`config.mk`:
```
export PLATFORM = ihp-sg13g2
export DESIGN_NAME = adc_pattern_src
export DESIGN_NICKNAME = d
export VERILOG_FILES = /design/src/rtl/adc_pattern_src.sv
export SDC_FILE = /design/constraint.sdc
export NUM_CORES = 1
export LEC_CHECK = 0
export BUFFER_PORTS_ARGS = -buffer_cell sg13g2_buf_4
export CAP_MARGIN = 20
export CELL_PAD_IN_SITES_DETAIL_PLACEMENT = 1
export CELL_PAD_IN_SITES_GLOBAL_PLACEMENT = 2
export CORE_UTILIZATION = 37
export CTS_CLUSTER_DIAMETER = 80
export DETAILED_ROUTE_END_ITERATION = 16
export GPL_TIMING_DRIVEN = 0
export PLACE_DENSITY = 0.76
export SLEW_MARGIN = 20
export SYNTH_ARGS = -nofsm -noshare
export SYNTH_HDL_FRONTEND = slang
export SYNTH_SLANG_ARGS = --single-unit
export TNS_END_PERCENT = 1
```
`constraint.sdc`:
```
create_clock -name clk -period 1.3 [get_ports clk]
set_input_delay 0.065 -clock clk [delete_from_list [all_inputs] [get_ports clk]]
set_output_delay 0.065 -clock clk [all_outputs]
set_load 0.01 [all_outputs]
```
`src/rtl/adc_pattern_src.sv`:
```
// adc_pattern_src: multi-channel ADC test-pattern source on AXI-Stream.
// Define ADC_PATTERN_SRC_LFSR_EN to turn mode 3 into LFSR noise.
module adc_pattern_src #(
    parameter int          WIDTH     = 16,
    parameter int          NCHAN     = 1,
    parameter int          PERIOD    = 1,
    parameter int          FRAME_LEN = 64,
    parameter logic [31:0] SEED      = 32'h1,
    localparam int         UW        = (NCHAN > 1) ? $clog2(NCHAN) : 1
) (
    input  logic               clk,
    input  logic               rst_n,
    input  logic               en,
    input  logic [1:0]         mode,
    input  logic [WIDTH-1:0]   amp,
    input  logic               clr_ovf,
    output logic [2*WIDTH-1:0] m_axis_tdata,
    output logic               m_axis_tvalid,
    input  logic               m_axis_tready,
    output logic               m_axis_tlast,
    output logic [UW-1:0]      m_axis_tuser,
    output logic               ovf,
    output logic [15:0]        drop_cnt
);

    typedef enum logic [1:0] { IDLE, RUN, EMIT } state_t;

    localparam logic [15:0]      PLAST = 16'(PERIOD - 1);
    localparam logic [WIDTH-1:0] FMASK = WIDTH'(FRAME_LEN - 1);
    localparam logic [UW-1:0]    CLAST = UW'(NCHAN - 1);

    if (WIDTH < 4 || WIDTH > 16 || NCHAN < 1 || NCHAN > 16 ||
        PERIOD < 1 || PERIOD > 65535 || SEED == 32'h0 ||
        FRAME_LEN < 1 || (FRAME_LEN & (FRAME_LEN - 1)) != 0) begin : g_bad
        $error("adc_pattern_src: illegal parameter set");
    end

    state_t             state;
    logic [15:0]        div_cnt;
    logic [WIDTH-1:0]   sidx;
    logic [WIDTH-1:0]   sidx_q;
    logic [WIDTH-1:0]   amp_q;
    logic [1:0]         mode_q;
    logic [UW-1:0]      ch;
    logic [UW-1:0]      nch;
    logic               tick;
    logic               hs;
    logic               last_hs;
    logic               start;
    logic               drop;
    logic [2*WIDTH-1:0] start_word;
    logic [2*WIDTH-1:0] next_word;
    logic               start_last;
    logic               next_last;

    assign tick    = en && (div_cnt == PLAST);
    assign hs      = m_axis_tvalid && m_axis_tready;
    assign last_hs = hs && (ch == CLAST);
    // a tick starts a burst unless one is still mid-flight
    assign start   = tick && ((state != EMIT) || last_hs);
    assign drop    = tick && !start;
    assign nch     = ch + UW'(1);

`ifdef ADC_PATTERN_SRC_LFSR_EN
    logic [31:0]        lfsr;
    logic [31:0]        lfsr_nx;
    logic [2*WIDTH-1:0] noise;

    function automatic logic [31:0] lfsr_step(input logic [31:0] l);
        return l[0] ? ((l >> 1) ^ 32'h8020_0003) : (l >> 1);
    endfunction

    // the word being loaded sees the LFSR after this cycle's step
    assign lfsr_nx = hs ? lfsr_step(lfsr) : lfsr;
    assign noise   = {lfsr_nx[31:32-WIDTH], lfsr_nx[WIDTH-1:0]};

    // LFSR advances once per accepted channel word
    always_ff @(posedge clk or negedge rst_n) begin
        if (!rst_n) begin
            lfsr <= SEED;
        end else begin
            lfsr <= lfsr_nx;
        end
    end
`endif

    function automatic logic [2*WIDTH-1:0] word(
        input logic [1:0]       m,
        input logic [WIDTH-1:0] a,
        input logic [WIDTH-1:0] s,
        input logic [UW-1:0]    c
    );
        logic [WIDTH-1:0] re;
        logic [WIDTH-1:0] im;
        logic [WIDTH-1:0] v;
        v  = s + WIDTH'(c);
        re = '0;
        im = '0;
        case (m)
            2'd0: begin
                re = v;
                im = -v;
            end
            2'd1: re = ((s & FMASK) == '0) ? a : '0;
            2'd2: re = a;
            default: begin
`ifdef ADC_PATTERN_SRC_LFSR_EN
                {im, re} = noise;
`else
                re = a;
`endif
            end
        endcase
        return {im, re};
    endfunction

    // next output word, either for a fresh sample or the next channel
    always_comb begin
        start_word = word(mode, amp, sidx, '0);
        next_word  = word(mode_q, amp_q, sidx_q, nch);
        start_last = (CLAST == '0) && ((sidx & FMASK) == FMASK);
        next_last  = (nch == CLAST) && ((sidx_q & FMASK) == FMASK);
    end

    // tick divider and sample index; both freeze while disabled
    always_ff @(posedge clk or negedge rst_n) begin
        if (!rst_n) begin
            div_cnt <= '0;
            sidx    <= '0;
        end else if (en) begin
            div_cnt <= tick ? 16'd0 : div_cnt + 16'd1;
            if (tick) begin
                sidx <= sidx + WIDTH'(1);
            end
        end
    end

    // burst sequencer with registered stream outputs
    always_ff @(posedge clk or negedge rst_n) begin
        if (!rst_n) begin
            state         <= IDLE;
            mode_q        <= '0;
            amp_q         <= '0;
            sidx_q        <= '0;
            ch            <= '0;
            m_axis_tvalid <= 1'b0;
            m_axis_tdata  <= '0;
            m_axis_tlast  <= 1'b0;
            m_axis_tuser  <= '0;
        end else if (start) begin
            state         <= EMIT;
            mode_q        <= mode;
            amp_q         <= amp;
            sidx_q        <= sidx;
            ch            <= '0;
            m_axis_tvalid <= 1'b1;
            m_axis_tdata  <= start_word;
            m_axis_tlast  <= start_last;
            m_axis_tuser  <= '0;
        end else begin
            unique case (state)
                IDLE: begin
                    if (en) begin
                        state <= RUN;
                    end
                end
                EMIT: begin
                    if (last_hs) begin
                        state         <= en ? RUN : IDLE;
                        m_axis_tvalid <= 1'b0;
                        m_axis_tlast  <= 1'b0;
                    end else if (hs) begin
                        ch           <= nch;
                        m_axis_tdata <= next_word;
                        m_axis_tlast <= next_last;
                        m_axis_tuser <= nch;
                    end
                end
                default: ;
            endcase
        end
    end

    // overflow accounting; a drop beats a simultaneous clear
    always_ff @(posedge clk or negedge rst_n) begin
        if (!rst_n) begin
            ovf      <= 1'b0;
            drop_cnt <= '0;
        end else if (drop) begin
            ovf <= 1'b1;
            if (clr_ovf) begin
                drop_cnt <= 16'd1;
            end else if (drop_cnt != 16'hFFFF) begin
                drop_cnt <= drop_cnt + 16'd1;
            end
        end else if (clr_ovf) begin
            ovf      <= 1'b0;
            drop_cnt <= '0;
        end
    end

endmodule

```
=== Word level (Yosys, flattened, before mapping) ===
Cells that the tools add are included.

* Eq/ne operators: 10
* Add/sub/neg operators: 7
* Muxes and demuxes: 33
* Bitwise logic cells: 2
* Reduce and logical (&&, ||, !) cells: 27

{| class="wikitable"
|+ Operators by type and width
! kind !! number
|-
| 16-bit 2-to-1 mux || 9
|-
| 32-bit 2-to-1 mux || 4
|-
| 16-bit case mux with 2 select lines || 2
|-
| 16-bit by 1-bit adder with 16-bit output, second input constant || 3
|-
| 16-bit zero test || 3
|-
| 16-bit negation || 2
|-
| 16-bit by 1-bit adder with 16-bit output || 1
|-
| 16-bit != test, second input constant || 1
|-
| 1-bit 2-to-1 mux || 14
|-
| 6-bit equality test, second input constant || 2
|-
| 2-bit nonzero test || 5
|-
| 2-bit AND reduction || 4
|-
| 1-bit logical AND || 6
|-
| 2-bit zero test || 3
|-
| 2-bit 2-to-1 mux || 3
|-
| 3-bit != test, second input constant || 2
|-
| 3-bit AND reduction || 2
|-
| 3-bit nonzero test || 2
|-
| 2-bit by 1-bit equality test with 1-bit output, second input constant || 2
|-
| 2-bit case mux with 2 select lines || 1
|-
| 2-bit equality test, second input constant || 1
|-
| 2-bit by 1-bit != test with 1-bit output, second input constant || 1
|-
| 2-bit != test, second input constant || 1
|-
| 1-bit inverter || 2
|-
| 3 further kinds || 3
|}

* Logic and storage cells: 91
* Register bits: 120
* Output and inout port bits: 52
* Input port bits: 23

=== Logic depth before layout (Yosys ltp) ===
Gate-level depths: netlist (run 1).

* Depth in word-level cells: 8
* Depth in mapped cells: 10
* Gate-level depth less buffers: 6

=== Worst setup path after synthesis (run 1) ===
No wires, ideal clock.

* Kind: reg2reg
* From: register div_cnt[8]
* To: register m_axis_tdata[11]
* Arrival time: 1.194 ns
* Path slack: -0.020 ns
* Data required time: 1.175 ns
* Clock period less this slack: 1.320 ns
* Cell stages (with the launch flop): 11
* Path buffers: 4
* Cells stage by stage: dfrbpq_1 -> buf_8 -> nor4_2 -> nand4_1 -> buf_4 -> or2_1 -> buf_4 -> a22oi_1 -> buf_8 -> and3_1 -> a22oi_1

* Cells in the longest elaborated chain, start to end: 5

{| class="wikitable"
|+ Ends and longest elaborated chain
! item !! RTL line !! text
|-
| start, declared || 39 || <nowiki>logic [15:0] div_cnt;</nowiki>
|-
| start signal, assigned || 131 || <nowiki>div_cnt <= tick ? 16'd0 : div_cnt + 16'd1;</nowiki>
|-
| 16-bit zero test * || 56 || <nowiki>assign tick = en && (div_cnt == PLAST);</nowiki>
|-
| 1-bit logical AND * || 56 ||
|-
| 1-bit logical AND * || 60 || <nowiki>assign start = tick && ((state != EMIT) || last_hs);</nowiki>
|-
| 2-bit by 1-bit != test with 1-bit output (no line) or 2-bit nonzero test (tied branches) || - ||
|-
| 3-bit AND reduction (no line) || - ||
|-
| end signal, assigned || 157 || <nowiki>m_axis_tdata <= start_word;</nowiki>
|-
| end signal, assigned || 174 || <nowiki>m_axis_tdata <= next_word;</nowiki>
|-
| end, declared || 17 || <nowiki>output logic [2*WIDTH-1:0] m_axis_tdata,</nowiki>
|}

Every way passes the cells marked *; elsewhere a longest branch is shown, timed or not.
A chain may end at the register's enable or synchronous reset.

=== Worst setup path in the final report (run 1) ===
* From: register div_cnt[8]
* To: register m_axis_tdata[4]

Same word-level chain as after synthesis.

==> metrics.txt, run 1 <==
diode count 0; Starting Density 0.3756; first-pass GRT wire length 46.21 mm; Setup TNS -15690 ps; Area Overhead vs Synth 39.25%; die width 214.9 um; initial antenna violation count 0; Combinational Power Share 0.244; failing checks fanout limit, setup timing; Hold Crit Depth 4; Sw Pwr 3.724 mW; dpl hpwl 22.58 mm; worst vdd ir 44.75 mV; all-layer global routing usage 0.08880; Die Height 214.9 um; post-synthesis sequential area ratio 0.4907; Sw Ratio 0.2371; final setup fails 95; Yosys reg bits 120; max-cap violation count 0; clock sink count 120; Reg clk slew, reported paths 20 ps; Util after Layout 0.5231; RSZ-0062 raised after global routing yes; Core Area 31890 um2; num tapcells 0; DR WL Metal4 514 um; R2R cell count 10; Cells after Synth 682; Critical Path End Type flop; startpoint types flop; largest net degree at the start of global routing 17; synthesized area per cell 17.57 um2; commonest non-fill, non-tap cell in the layout dfrbpq_1; Metal2 WL 17.09 mm; Hold WC Path Type input pin to flop; DRT Pass-1 Iters 4; CTS tree built; routed length on Metal3 13.15 mm; crit path kind flop to flop; run status finished with violations; # port buffers 72; Worst Path Max Fanout 8; H-tree depth 5; Synth Warn # 1; die footprint 46200 um2; max-fanout violation count 1; initial DRC count 321; R2R Setup Slk -320 ps; Placer Congestion 0.5108; final cell area excluding filler cells 16680 um2; WP data required 1530 ps; Max Freq 617.3 MHz; RR Startpoint div_cnt[8]; worst skew pair latency 370 ps; clock network power share 0.328; pwr/cell area 941.2 nW/um2; Final min period 1620 ps; # IOs 75; Max Buffers Root-to-Sink 3; total power 15.70 mW; Fin. Hold Viols 0; Reg power frac 0.427; num rows 47; worst hold start en; drc violations 0; Worst Skew 6.979 ps; arrival time at the worst endpoint 1850 ps; worst setup margin -320.1 ps; Int Pwr 11.98 mW; clk root buf buf_8; layout net count 929; fin crit share 1.246; Slew @ Worst Pin 420.0 ps; share of layout cells above drive strength 1 0.2804; Post-Syn Area 11980 um2; Worst Hold Path EP div_cnt[3]; Post-Syn Nets 705; Rel. slew slack 0.8325; post-synth cell types 33; Leak 1026 nW; DP Worst Slack -958.6 ps; final wirelength 30.76 mm; CTS Buf Count 49; DRT antenna net count 0; Avg Vias per Cell 6.354; fin. max-slew vios 0; FF-to-FF End m_axis_tdata[4]; DR WL/cell 33.69 um; most frequent cells in the layout 109 x dfrbpq_1, 81 x buf_4, 69 x buf_8; GRT Residual Overflow 0; Placed Area 13420 um2; via count 5801; vias in the first global route 6270
metal layers:
| metal | part of all wire | global-route usage | up-vias |
|---|---|---|---|
| Metal5 | 0 | 0 | - |
| Metal4 | 0.017 | 0 | 0 |
| Metal3 | 0.43 | 0.1378 | 71 |
| Metal2 | 0.56 | 0.2263 | 2809 |
| Metal1 | - | - | 2921 |
worst max-delay path, cell delays in order, from the launching register on:
cell      delay [ps]
dfrbpq_1         180
buf_8             80
nor4_2           110
nand4_1          130
buf_2            130
or3_1            180
buf_8            100
buf_8             80
buf_16            80
a221oi_1         270
a21oi_1          130
worst max-delay path by stage:
stage                 from          endpoint
3_3_place_gp   div_cnt[13]  m_axis_tdata[11]
2_1_floorplan   div_cnt[5]  m_axis_tdata[11]
3_5_place_dp    div_cnt[0]         mode_q[1]
6_report        div_cnt[8]   m_axis_tdata[4]
5_1_grt         div_cnt[5]  m_axis_tdata[11]
4_1_cts         div_cnt[8]   m_axis_tdata[4]
per-stage QoR:
stage,hold slack [ps],instances
2_1_floorplan,160.6,682
3_3_place_gp,244.7,754
3_5_place_dp,246.7,808
4_1_cts,5.640,902
5_1_grt,15.29,913
6_report,25.58,913
power groups by stage:
| stage | registers (mW) | clock network [mW] | logic, mW |
|---|---|---|---|
| final | 6.71 | 5.15 | 3.84 |
| after global routing | 6.78 | 5.37 | 4.14 |
| after CTS | 6.70 | 5.19 | 3.65 |
| after detailed placement | 6.73 | 0 | 3.13 |
| after global placement | 6.69 | 0 | 2.97 |
| after floorplan | 6.69 | 0 | 1.76 |
cells by family (layout without fill, tap and decap cells):
logic type / count (synthesis) / count (layout) / synth area share
AOI/OAI and AO/OA: 94 / 94 / 0.08077
xor gates and xnor gates: 78 / 78 / 0.09451
buffers and inverters: 94 / 325 / 0.07058
DFF: 120 / 120 / 0.4907
muxes: 36 / 36 / 0.05453
and+or+nand+nor: 260 / 260 / 0.2089
registers in the layout, summed over array words and instances (netlist names):
register and count:
ovf 1, drop_cnt 16, sidx_q 16, m_axis_tlast 1, div_cnt 16, mode_q 2
amp_q 16, m_axis_tvalid 1, sidx 16, state 2, m_axis_tdata 32, ch 1
what timing repair did:
item / CTS / global route
pin swaps: 36 / 35
endpoints found under the setup margin: 101 / 102
gates resized for setup: 126 / 38
setup buffers: 16 / 11
hold buffers: 20 / 0
endpoints found under the hold margin: 28 / 0
Yosys cell counts:
cell type / number / area (um2)
a21o_1: 4 / 50.80
a21oi_1: 9 / 81.65
a21oi_2: 1 / 14.52
a221oi_1: 6 / 87.09
a22oi_1: 35 / 379.7
and2_1: 20 / 181.4
and3_1: 14 / 177.8
and4_1: 7 / 101.6
buf_1: 25 / 181.4
buf_2: 27 / 244.9
buf_4: 11 / 159.7
buf_8: 5 / 117.9
dfrbpq_1: 120 / 5879
inv_1: 26 / 141.5
mux2_1: 36 / 653.2
nand2_1: 50 / 362.9
nand2b_1: 8 / 72.58
nand3_1: 41 / 372.0
nand3b_1: 3 / 38.10
nand4_1: 19 / 206.8
nor2_1: 30 / 217.7
nor2_2: 3 / 32.66
nor2b_1: 11 / 99.79
nor3_1: 20 / 181.4
nor3_2: 1 / 16.33
nor4_1: 12 / 130.6
nor4_2: 7 / 152.4
o21ai_1: 39 / 353.8
or2_1: 7 / 63.50
or3_1: 4 / 50.80
or4_1: 3 / 43.55
xnor2_1: 54 / 783.8
xor2_1: 24 / 348.4
final cells by class:
type	count	area, um2
Sequential cell	120	5899
Inverter	26	141.5
Buffer	68	1027
Multi-Input combinational cell	468	5440
Clock inverter	8	43.55
Timing Repair Buffer	173	2622
Clock buffer	50	1511
Fill cell	2004	15210
No activity file was read; power rests on OpenSTA's default activity.
==> run 2: changes to the inputs <==
==> constraint.sdc (replaced) <==
create_clock -name clk -period 1.3 [get_ports clk]
set_input_delay 0.13 -clock clk [delete_from_list [all_inputs] [get_ports clk]]
set_output_delay 0.13 -clock clk [all_outputs]
set_load 0.01 [all_outputs]
==> run 2 against run 1 <==
- the flow still finishes with violations (fanout limit, setup timing)
- non-clock buffer count shrank 3
- highest routed layer is now Metal5
- critical path depth is the same
- first-iteration DRC count shrank 7.8%
- die area is the same
- cell count shrank 0.33%
- core utilization shrank 0.15 points
- worst setup slack lost 0.63 ps
- clock power is essentially flat
- sequential cell count is the same
- sequential share of layout area grew 0.10 points
- clock skew is essentially flat
==> metrics.txt, run 2 (synthesized netlist as in run 1, its figures left out) <==
Core Area 31890 um2; run status finished with violations; worst hold start amp[5]; crit-path most repeated cell buf_8; Metal2 WL 16.98 mm; largest net degree at the start of global routing 17; Critical Path End Type flop; layout net count 926; CTS tree built; Starting Density 0.3756; Max Freq 617.0 MHz; initial antenna violation count 0; crit path kind flop to flop; first-pass GRT wire length 46.19 mm; final setup fails 95; Slew @ Worst Pin 409.3 ps; Reg clk slew, reported paths 20 ps; worst skew pair latency 370 ps; Combinational Power Share 0.244; Placed Area 13420 um2; clk root buf buf_8; num rows 47; num tapcells 0; commonest non-fill, non-tap cell in the layout dfrbpq_1; startpoint types flop; clock network power share 0.328; vias in the first global route 6258; RSZ-0062 raised after global routing yes; Sw Pwr 3.702 mW; Die Height 214.9 um; Worst Skew 6.806 ps; routed length on Metal3 13.08 mm; WP data required 1530 ps; Worst Path Buf+Inv 5; Placer Congestion 0.5108; CTS Buf Count 49; initial DRC count 296; Final min period 1621 ps; final cell area excluding filler cells 16630 um2; pwr/cell area 942.3 nW/um2; DR WL/cell 33.77 um; DRT Pass-1 Iters 4; worst setup margin -320.7 ps; die footprint 46200 um2; failing checks fanout limit, setup timing; diode count 0; # port buffers 72; Crit-path slowest cell a221oi_1; Avg Vias per Cell 6.341; Int Pwr 11.97 mW; final wirelength 30.73 mm; via count 5770; Hold WC Path Type input pin to flop; CP Cell Sequence buf_8, nor4_2, nand4_1, buf_2, or3_1, buf_8, buf_8, buf_16, a221oi_1, a21oi_1; Hold WS 24.00 ps; Biggest register m_axis_tdata; DR WL Metal4 630 um; H-tree depth 5; max-cap violation count 0; Fin. Hold Viols 0; arrival time at the worst endpoint 1850 ps; slowest stage delay, CP 270 ps; GRT Residual Overflow 0; cell family with most CP delay buffers and inverters; Area Overhead vs Synth 38.85%; Worst Path Max Fanout 8; Leak 1028 nW; clock sink count 120; RR Startpoint div_cnt[8]; die width 214.9 um; dpl hpwl 22.58 mm; Rel. slew slack 0.8368; CP startpoint div_cnt[8]; DP Worst Slack -958.6 ps; # IOs 75; max-fanout violation count 1; all-layer global routing usage 0.08889; max reg flops 32; Reg power frac 0.428; worst vdd ir 44.34 mV; share of layout cells above drive strength 1 0.2813; Max Buffers Root-to-Sink 3; Sw Ratio 0.2361; drc violations 0; fin crit share 1.247; most frequent cells in the layout 109 x dfrbpq_1, 81 x buf_4, 69 x buf_8; fin. max-slew vios 0; DRT antenna net count 0
## run 2: cell types whose count changed in the layout (fill, tap and decap cells not counted)
cell,change
dlygate4sd3_1,-3
## run 2: final timing paths
path                                     to  slack [ps]  depth (start not counted)
max                         m_axis_tdata[4]        -320                         10
min                                amp_q[5]          20                          3
max reg2reg                 m_axis_tdata[4]        -320                         10
min reg2reg                m_axis_tdata[21]         290                          2
max in group asynchronous       div_cnt[10]         450                          5
min in group asynchronous          sidx[15]         140                          2
## run 2: metal layers
layer / GRT usage / part of all wire
Metal2: 0.2269 / 0.55
Metal3: 0.1376 / 0.43
Metal5: 0 / 0.0013
Metal4: 0 / 0.020
## run 2: power groups by stage
| stage | clock, mW | combinational, mW | sequential, mW |
|---|---|---|---|
| 5_1_grt | 5.37 | 4.13 | 6.78 |
| 3_5_place_dp | 0 | 3.13 | 6.73 |
| 3_3_place_gp | 0 | 2.97 | 6.69 |
| 4_1_cts | 5.19 | 3.64 | 6.70 |
| 6_report | 5.14 | 3.82 | 6.71 |
| 2_1_floorplan | 0 | 1.76 | 6.69 |
## run 2: metrics by stage
stage / util / std cells / power, mW / TNS (ps)
after floorplan: - / 682 / 8.448 / -21.69
after global placement: 0.4085 / 754 / 9.652 / -14910
after detailed placement: 0.4208 / 808 / 9.863 / -48850
after CTS: 0.5073 / 899 / 15.54 / -16420
after global routing: 0.5216 / 910 / 16.29 / -25750
final: 0.5216 / 910 / 15.67 / -15680
## run 2: cell type report
class | count | area (um2)
plain buffers | 68 | 1027
clock buffers | 50 | 1511
clock inverters | 8 | 43.55
fillers | 2005 | 15260
inverters | 26 | 141.5
multi-input cells | 468 | 5440
flip-flops and latches | 120 | 5899
repair buffers | 170 | 2573
## run 2: what timing repair did
item	in CTS	in global routing
hold buffers	17	0
setup buffers	16	11
endpoints found under the setup margin	101	102
gates resized for setup	126	38
pin swaps	36	35
endpoints found under the hold margin	20	0
## run 2: worst reg2reg max path, stage delays in order, from the launching register on
cell and delay (ps):
dfrbpq_1 180, buf_8 80, nor4_2 110, nand4_1 130, buf_2 130, or3_1 180
buf_8 100, buf_8 80, buf_16 80, a221oi_1 270, a21oi_1 130
==> run 3: changes to the inputs <==
--- a/config.mk
+++ b/config.mk
@@ -9,6 +9,7 @@
 export CAP_MARGIN = 20
 export CELL_PAD_IN_SITES_DETAIL_PLACEMENT = 1
 export CELL_PAD_IN_SITES_GLOBAL_PLACEMENT = 2
+export CORE_ASPECT_RATIO = 1.4
 export CORE_UTILIZATION = 37
 export CTS_CLUSTER_DIAMETER = 80
 export DETAILED_ROUTE_END_ITERATION = 16
==> run 3 against run 2 <==
- via count grew 4.2%
- largest cell class unchanged
- clock skew is 12 ps higher
- the flow still finishes with violations (fanout limit, setup timing)
- critical endpoint unchanged
- cell count grew 2.5%
==> metrics.txt, run 3 (synthesized netlist as in run 1, its figures left out) <==
Critical Path End Type flop; Reg power frac 0.429; Slew @ Worst Pin 353.1 ps; WP data required 1540 ps; Leak 991.8 nW; Core Area 31530 um2; failing checks fanout limit, setup timing; Register Area 5897 um2; Int Pwr 11.93 mW; initial antenna violation count 0; drc violations 0; arrival time at the worst endpoint 1880 ps; Fin. Hold Viols 0; all-layer global routing usage 0.09178; via count 6013; Placer Congestion 0.5103; multi-input logic area 5418 um2; fin crit share 1.265; num tapcells 0; Biggest register m_axis_tdata; post-route insts no fill 933; Hold WC Path Type input pin to flop; final cell area excluding filler cells 16680 um2; fin. max-slew vios 0; die width 187.1 um; vias in the first global route 6386; Sw Ratio 0.2352; # port buffers 72; clock sink count 120; share of layout cells above drive strength 1 0.2733; DRT antenna net count 0; placed insts 809; Avg Vias per Cell 6.445; CTS tree built; fillers 2001; Area Overhead vs Synth 39.25%; final wirelength 31.54 mm; final setup fails 96; die footprint 46380 um2; # IOs 75; initial DRC count 376; Worst Path Max Fanout 8; clock network power share 0.329; first-pass GRT wire length 47.28 mm; GRT Residual Overflow 0; max-fanout violation count 1; Worst Skew 19.20 ps; num rows 55; commonest non-fill, non-tap cell in the layout dfrbpq_1; DR WL/cell 33.80 um; RSZ-0062 raised after global routing yes; most frequent cells in the layout 110 x dfrbpq_1, 86 x buf_4, 84 x buf_1; clk root buf buf_8; Placed Area 13430 um2; startpoint types flop; max-cap violation count 0; worst skew pair latency 380 ps; crit path kind flop to flop; Hold WS 16.56 ps; pwr/cell area 934.9 nW/um2; Max Freq 607.9 MHz; DRT Pass-1 Iters 4; worst setup margin -344.9 ps; diode count 0; Sw Pwr 3.668 mW; Reg clk slew, reported paths 30 ps; Die Height 247.9 um; layout net count 949; Final min period 1645 ps; run status finished with violations; Starting Density 0.3799; DP Worst Slack -958.1 ps; Rel. slew slack 0.8592; largest net degree at the start of global routing 17; Max Buffers Root-to-Sink 3; H-tree depth 5; max reg flops 32; dpl hpwl 23.21 mm; worst vdd ir 7.049 mV; CTS Buf Count 49; Combinational Power Share 0.241
[run 3: area by class of cell]
type                            count  area share
Multi-Input combinational cell    468      0.3247
Sequential cell                   120      0.3535
Clock buffer                       50     0.09059
Clock inverter                      8    0.002610
Timing Repair Buffer              194      0.1653
Inverter                           26    0.008483
Buffer                             67     0.05481
[run 3: path summary, 6_finish.rpt]
| kind | start | to | slack [ps] | depth (start not counted) |
|---|---|---|---|---|
| setup reg to reg | div_cnt[1] | m_axis_tdata[4] | -340 | 11 |
| hold / removal | amp[5] | amp_q[5] | 20 | 3 |
| min in group asynchronous | rst_n | sidx[6] | 300 | 3 |
| setup / recovery | div_cnt[1] | m_axis_tdata[4] | -340 | 11 |
| max in group asynchronous | rst_n | m_axis_tdata[24] | 360 | 5 |
| hold reg to reg | m_axis_tdata[27] | m_axis_tdata[27] | 280 | 2 |
[run 3: layer usage]
metal   wire [um]  GRT usage
Metal2      18290     0.2463
Metal3      12140     0.1291
Metal4       1105   0.002338
Metal5          0          0
[run 3: repair_timing]
item	4_1_cts	5_1_grt
setup buffers	31	22
setup endpoints to repair	100	101
hold buffers	17	1
pin swaps	29	29
resized for setup	125	31
endpoints found under the hold margin	20	1
[run 3: power groups by stage]
stage / Clock (mW) / Combinational, mW / Sequential [mW]
2_1_floorplan: 0 / 1.76 / 6.69
3_3_place_gp: 0 / 2.95 / 6.70
3_5_place_dp: 0 / 3.11 / 6.73
4_1_cts: 5.17 / 3.64 / 6.71
5_1_grt: 5.40 / 4.08 / 6.78
6_report: 5.14 / 3.76 / 6.70
[run 3: through the flow]
step / TNS, ps / util / power [mW]
global route: -29330 / 0.5291 / 16.25
floorplan: -21.69 / - / 8.448
CTS: -12800 / 0.5151 / 15.52
global placement: -15460 / 0.4131 / 9.648
detailed placement: -50430 / 0.4258 / 9.840
finish: -19340 / 0.5291 / 15.60
[run 3: critical path, stage by stage (launching register included)]
cell and delay (ps):
dfrbpq_2 200, nor3_2 150, buf_1 130, nand2_2 80
buf_8 100, buf_8 90, or3_1 150, buf_8 90
buf_16 70, buf_16 70, a221oi_1 260, a21oi_1 110
